## config.mk

```make
export PLATFORM = ihp-sg13g2
export DESIGN_NAME = scan_shr_flat
export DESIGN_NICKNAME = d
export VERILOG_FILES = /design/src/rtl/scan_shr_pkg.sv /design/src/rtl/scan_shr_if.sv /design/src/rtl/scan_shr_prescaler.sv /design/src/rtl/scan_shr.sv /design/src/flat_wrapper.sv
export SDC_FILE = /design/constraint.sdc
export NUM_CORES = 1
export LEC_CHECK = 0
export BUFFER_PORTS_ARGS = -buffer_cell sg13g2_buf_2
export CORE_AREA = 25 25 88 91
export DETAILED_ROUTE_END_ITERATION = 8
export DIE_AREA = 0 0 113 116
export MAX_ROUTING_LAYER = Metal4
export PLACE_DENSITY_LB_ADDON = 0.15
export SLEW_MARGIN = 5
export SYNTH_ARGS = -nofsm -noshare
export SYNTH_HDL_FRONTEND = slang
export SYNTH_SLANG_ARGS = --single-unit
```

## constraint.sdc

```tcl
create_clock -name clk -period 1.95 [get_ports clk]
set_clock_uncertainty 0.1 [all_clocks]
set_input_delay 0.39 -clock clk [delete_from_list [all_inputs] [get_ports clk]]
set_output_delay 0.39 -clock clk [all_outputs]
set_load 0.1 [all_outputs]
```

## src/rtl/scan_shr_pkg.sv

```systemverilog
// Shared constants for the display scan shifter: mode encodings and the one-cold reset pattern.
// Combinational helpers only; no latency; no flow control.
// Optional build macro handled elsewhere: SCAN_SHR_ONECOLD_CHECK_EN.
package calc_shr_pkg;

    localparam int MODE_W    = 3;
    localparam int MAX_WIDTH = 16;

    localparam logic [MODE_W-1:0] MODE_HOLD = 3'd0;
    localparam logic [MODE_W-1:0] MODE_SHL  = 3'd1;
    localparam logic [MODE_W-1:0] MODE_SHR  = 3'd2;
    localparam logic [MODE_W-1:0] MODE_ROL  = 3'd3;
    localparam logic [MODE_W-1:0] MODE_ROR  = 3'd4;
    localparam logic [MODE_W-1:0] MODE_LOAD = 3'd5;

    // All ones except bit 0: digit 0 is the active (low) anode after reset.
    function automatic logic [MAX_WIDTH-1:0] default_pattern(input int width);
        logic [MAX_WIDTH-1:0] p;
        p = '0;
        for (int i = 1; i < MAX_WIDTH; i++) begin
            if (i < width) p[i] = 1'b1;
        end
        return p;
    endfunction

endpackage

```

## src/rtl/scan_shr_if.sv

```systemverilog
// Control and status bundle between the display timing logic and the scan shifter.
// No latency of its own; no backpressure, the shifter accepts every cycle.
// The optional onecold_err output (SCAN_SHR_ONECOLD_CHECK_EN) is a plain port on scan_shr.
interface scan_shr_if
    import calc_shr_pkg::*;
#(
    parameter int WIDTH = 4,
    parameter int IDX_W = $clog2(WIDTH)
);
    logic              enable;
    logic [MODE_W-1:0] mode;
    logic              si;
    logic [WIDTH-1:0]  load_val;
    logic [WIDTH-1:0]  out;
    logic              so;
    logic [IDX_W-1:0]  idx;
    logic              idx_valid;
    logic              tick;
    logic              wrap;

    modport master (
        output enable, mode, si, load_val,
        input  out, so, idx, idx_valid, tick, wrap
    );

    modport slave (
        input  enable, mode, si, load_val,
        output out, so, idx, idx_valid, tick, wrap
    );
endinterface

```

## src/rtl/scan_shr_prescaler.sv

```systemverilog
// Scan prescaler: raises step on every PRESCALE-th running cycle, tick is step delayed one cycle.
// step is combinational from cnt and run; tick has one cycle of latency.
// No backpressure: run=0 freezes the count, clr restarts it.
module scan_prescaler #(
    parameter int PRESCALE = 1
) (
    input  logic clk,
    input  logic reset,
    input  logic run,
    input  logic clr,
    output logic step,
    output logic tick
);
    localparam int               CNT_W = $clog2(PRESCALE) + 1;
    localparam logic [CNT_W-1:0] LAST  = CNT_W'(PRESCALE - 1);

    logic [CNT_W-1:0] cnt_q, cnt_d;
    logic             tick_q, tick_d;

    assign step = run && (cnt_q == LAST);
    assign tick = tick_q;

    always_comb begin
        cnt_d  = cnt_q;
        tick_d = 1'b0;
        if (clr) begin
            cnt_d = '0;
        end else if (run) begin
            tick_d = step;
            cnt_d  = step ? '0 : cnt_q + CNT_W'(1);
        end
    end

    always_ff @(posedge clk) begin
        if (!reset) begin
            cnt_q  <= '0;
            tick_q <= 1'b0;
        end else begin
            cnt_q  <= cnt_d;
            tick_q <= tick_d;
        end
    end
endmodule

```

## src/rtl/scan_shr.sv

```systemverilog
// Universal digit-select shifter with prescaler, active-digit index and wrap strobe.
// One-cycle latency from step/load to out; idx/idx_valid are combinational from out.
// No backpressure; optional one-cold guard on rotates via SCAN_SHR_ONECOLD_CHECK_EN.
module scan_shr
    import calc_shr_pkg::*;
#(
    parameter int               WIDTH         = 4,
    parameter logic [WIDTH-1:0] RESET_PATTERN = WIDTH'(default_pattern(WIDTH)),
    parameter int               PRESCALE      = 1,
    parameter int               IDX_W         = $clog2(WIDTH)
) (
    input  logic       clk,
    input  logic       reset,
    scan_shr_if.slave  bus
`ifdef SCAN_SHR_ONECOLD_CHECK_EN
    ,
    output logic       onecold_err
`endif
);
    logic [WIDTH-1:0] out_q, out_d;
    logic             so_q, so_d;
    logic             wrap_q, wrap_d;
    logic             ld, run, step, tick;
    logic [WIDTH-1:0] zeros;
    logic             idx_valid_c;
    logic [IDX_W-1:0] idx_c;

    assign ld  = bus.enable && (bus.mode == MODE_LOAD);
    assign run = bus.enable && (bus.mode != MODE_LOAD);

    scan_prescaler #(.PRESCALE(PRESCALE)) u_presc (
        .clk   (clk),
        .reset (reset),
        .run   (run),
        .clr   (ld),
        .step  (step),
        .tick  (tick)
    );

    // Exactly one zero <=> ~out is a nonzero power of two.
    assign zeros       = ~out_q;
    assign idx_valid_c = (zeros != '0) && ((zeros & (zeros - WIDTH'(1))) == '0);

    always_comb begin
        idx_c = '0;
        for (int i = WIDTH - 1; i >= 0; i--) begin
            if (!out_q[i]) idx_c = IDX_W'(i);
        end
    end

`ifdef SCAN_SHR_ONECOLD_CHECK_EN
    logic err_q, err_d;
`endif

    always_comb begin
        out_d  = out_q;
        so_d   = so_q;
        wrap_d = 1'b0;
`ifdef SCAN_SHR_ONECOLD_CHECK_EN
        err_d  = 1'b0;
`endif
        if (ld) begin
            out_d = bus.load_val;
        end else if (step) begin
            case (bus.mode)
                MODE_SHL: begin
                    out_d = {out_q[WIDTH-2:0], bus.si};
                    so_d  = out_q[WIDTH-1];
                end
                MODE_SHR: begin
                    out_d = {bus.si, out_q[WIDTH-1:1]};
                    so_d  = out_q[0];
                end
                MODE_ROL, MODE_ROR: begin
`ifdef SCAN_SHR_ONECOLD_CHECK_EN
                    if (!idx_valid_c) begin
                        out_d = RESET_PATTERN;
                        err_d = 1'b1;
                    end else
`endif
                    if (bus.mode == MODE_ROL) begin
                        out_d  = {out_q[WIDTH-2:0], out_q[WIDTH-1]};
                        so_d   = out_q[WIDTH-1];
                        wrap_d = !out_q[WIDTH-1];
                    end else begin
                        out_d  = {out_q[0], out_q[WIDTH-1:1]};
                        so_d   = out_q[0];
                        wrap_d = !out_q[0];
                    end
                end
                default: ;
            endcase
        end
    end

    always_ff @(posedge clk) begin
        if (!reset) begin
            out_q  <= RESET_PATTERN;
            so_q   <= 1'b0;
            wrap_q <= 1'b0;
        end else begin
            out_q  <= out_d;
            so_q   <= so_d;
            wrap_q <= wrap_d;
        end
    end

`ifdef SCAN_SHR_ONECOLD_CHECK_EN
    always_ff @(posedge clk) begin
        if (!reset) err_q <= 1'b0;
        else        err_q <= err_d;
    end
    assign onecold_err = err_q;
`endif

    assign bus.out       = out_q;
    assign bus.so        = so_q;
    assign bus.idx       = idx_c;
    assign bus.idx_valid = idx_valid_c;
    assign bus.tick      = tick;
    assign bus.wrap      = wrap_q;
endmodule

```

## src/flat_wrapper.sv

```systemverilog
// flat-port wrapper written by rule: the top's interface ports become plain ports
module scan_shr_flat import calc_shr_pkg::*;
#(
    parameter int               WIDTH         = 4,
    parameter logic [WIDTH-1:0] RESET_PATTERN = WIDTH'(default_pattern(WIDTH)),
    parameter int               PRESCALE      = 1,
    parameter int               IDX_W         = $clog2(WIDTH)
)
  (clk, reset, bus_enable, bus_mode, bus_si, bus_load_val, bus_out, bus_so, bus_idx, bus_idx_valid, bus_tick, bus_wrap);
  scan_shr_if #(.WIDTH(WIDTH), .IDX_W(IDX_W)) bus_i ();
  input  logic clk;
  input  logic reset;
  input wire logic [$bits(bus_i.enable)-1:0] bus_enable;
  input wire logic [$bits(bus_i.mode)-1:0] bus_mode;
  input wire logic [$bits(bus_i.si)-1:0] bus_si;
  input wire logic [$bits(bus_i.load_val)-1:0] bus_load_val;
  output wire logic [$bits(bus_i.out)-1:0] bus_out;
  output wire logic [$bits(bus_i.so)-1:0] bus_so;
  output wire logic [$bits(bus_i.idx)-1:0] bus_idx;
  output wire logic [$bits(bus_i.idx_valid)-1:0] bus_idx_valid;
  output wire logic [$bits(bus_i.tick)-1:0] bus_tick;
  output wire logic [$bits(bus_i.wrap)-1:0] bus_wrap;
  assign bus_i.enable = bus_enable;
  assign bus_i.mode = bus_mode;
  assign bus_i.si = bus_si;
  assign bus_i.load_val = bus_load_val;
  assign bus_out = bus_i.out;
  assign bus_so = bus_i.so;
  assign bus_idx = bus_i.idx;
  assign bus_idx_valid = bus_i.idx_valid;
  assign bus_tick = bus_i.tick;
  assign bus_wrap = bus_i.wrap;
  scan_shr #(.WIDTH(WIDTH), .RESET_PATTERN(RESET_PATTERN), .PRESCALE(PRESCALE), .IDX_W(IDX_W)) u_core (.clk(clk), .reset(reset), .bus(bus_i));
endmodule
```

==> reports/metrics.cfg <==
[floorplanning]
pin_count=21
core_area_mm2=0.00401
start_util_pct=27.4
dieHeight_um=116
die_area_mm2=0.0131
chipWidth_um=113
n_tap_cell=0
rows=17

[cts]
cts_tree=done
htreeDepth=1
clock_path_buffers=2
post-cts-setup-buffers=0
cts_made_buffers=3
clock-root-buffer=buf_2
ctsResizeCount=0
clock-sinks=8
insertion_delay_ps=160
ctsHoldBuffers=0
clk_pin_slew_ps=60

[yosys]
synth_comb_area_leader=compound AO/OA/AOI/OAI gates
yosys_register_bits=8
postSynthCellCount=81
synth-simple-area-share_pct=22.1
synth_compound_area_share_pct=27.2
yosys_warnings=1
ys_seq_area_share_pct=35.6
avgSynthCellArea_um2=13.6
synth_xor_area_share_pct=2.64
muxShareOfSynthArea_pct=4.95
ys_types=26
synthFlopType=dfrbpq_1
syn-cell-area_mm2=0.00110

[flow_run]
timing.max_cap.violations=0

[placed_design]
dp_hpwl_um=2240
io_buffer_count=20
gp_congestion=0.600
dpl_cell_area_mm2=0.00133

[cells_and_area]
num-nets-final=124
area_growth_pct=23.9
fillers=287
final_common_cell=buf_2
area.sequential_um2=397
multiInputGateArea_um2=626
drive_gt1_share_pct=24.1
layout_common_cells=buf_2 (23), o21ai_1 (13), inv_1 (8), tiehi (8), a21oi_1 (7)
fin_area_mm2=0.00136
diodes=0

[route]
ant_nets=0
route.detailed.drc=0
first_pass_iters=3
drtIter0Drc=61
vias=632
finalWirelength_um=2760
vias_per_cell=5.64
wire_per_inst_um=24.6

[power_and_ir_drop]
cellLeakagePower_nw=166
p_per_area_mw_per_mm2=329
vdd_ir_drop_max_uv=1270

[sta]
setup_violations=0
rsz0062_at_grt=false
finalMaxSlewViolations=0
slew_headroom_pct=89.3
fmax_ghz=0.686
hold_viol_final=0
drv_fanout=0
tns_ps=0
finalCriticalPeriod_ps=1460
worst-slew-pin-transition_ps=267
fin_crit_sh_pct=74.8

[critical_path]
crit_fanout=6
worst_ep_arrival_time_ps=970
crit_type=flop to output pin
worstPathRequired_ps=1460
crit_path_start_kind=flop
worstSetupEndpointType=output pin

[global_routing]
grt_usage_pct=4.34
grt_pass1_wl_um=4360
grt_pass1_vias=671
overflow=0
grt_start_max_net_pins=9
antenna_found_initial=0

[run_status]
outcome=complete, no violations

[min_path]
hp-class=flop to flop

==> sequential cells by signal, indices dropped and copies added, names as in the netlist <==
name,count
u_core.u_presc.tick,1
u_core.bus.wrap,1
u_core.u_presc.cnt_q,1
u_core.bus.out,4
u_core.bus.so,1
==> layout make-up <==
cell class                      count  area share, %
Timing Repair Buffer               23           14.9
Tie cell                            8           4.26
Inverter                            8           3.20
Multi-Input combinational cell     61           45.9
Clock buffer                        4           2.53
Sequential cell                     8           29.2
==> synthesized netlist by cell type, types with 3 or more instances <==
cell / instances / area [um2]
a21o_1: 3 / 38.1
a21oi_1: 7 / 63.5
a221oi_1: 4 / 58.1
dfrbpq_1: 8 / 392
inv_1: 8 / 43.5
mux2_1: 3 / 54.4
nand2_1: 6 / 43.5
nor2_1: 4 / 29.0
o21ai_1: 13 / 118
==> through the flow <==
stage          hold slack [ps]  setup slack, ps  instances  total power (W)  utilization, %
3_5_place_dp               223              393        108         0.000376            33.1
4_1_cts                    242              470        112         0.000451            34.0
2_1_floorplan              192             18.6         88         0.000342               -
5_1_grt                    240              370        112         0.000471            34.0
6_report                   239              491        112         0.000448            34.0
3_3_place_gp               222              430        108         0.000375            33.1
==> worst max-delay path: stages (launching register included) <==
cell	delay, ps
dfrbpq_2	230
buf_1	150
nand4_1	140
o21ai_1	60
buf_2	230
==> cell families (layout without fill, tap and decap cells) <==
| kind of cell | count (synthesis) | count (layout) |
|---|---|---|
| AO/OA/AOI/OAI | 29 | 29 |
| XOR/XNOR | 2 | 2 |
| buffers and inverters | 11 | 35 |
| flip-flops | 8 | 8 |
| multiplexers | 3 | 3 |
| other | 1 | 8 |
| AND/OR/NAND/NOR | 27 | 27 |
==> power breakdown <==
group / internal, W / switching [W]
clock network: 0.0000363 / 0.0000404
logic: 0.0000388 / 0.0000954
registers: 0.000228 / 0.00000903
total: 0.000303 / 0.000145
==> path summary, 6_finish.rpt <==
check                                  from                        endpoint  slack (ps)  depth (start not counted)
min reg2reg      u_core.bus.so$_SDFFE_PN0P_      u_core.bus.so$_SDFFE_PN0P_         240                          2
max reg2reg  u_core.bus.out[3]$_SDFFE_PN1P_  u_core.bus.out[0]$_SDFFE_PN0P_         850                          5
max          u_core.bus.out[3]$_SDFFE_PN1P_                   bus_idx_valid         490                          4
min              u_core.bus.so$_SDFFE_PN0P_      u_core.bus.so$_SDFFE_PN0P_         240                          2
==> routing by layer <==
layer | part of all wire, % | vias to the layer above | track usage, % | routed length [um]
Metal4 | 1.4 | 0 | 0 | 39
Metal1 | - | 346 | - | -
Metal2 | 56 | 276 | 7.95 | 1550
Metal3 | 42 | 10 | 4.93 | 1170
Metal5 | 0 | - | - | 0
Power figures use the tool's default switching activity.
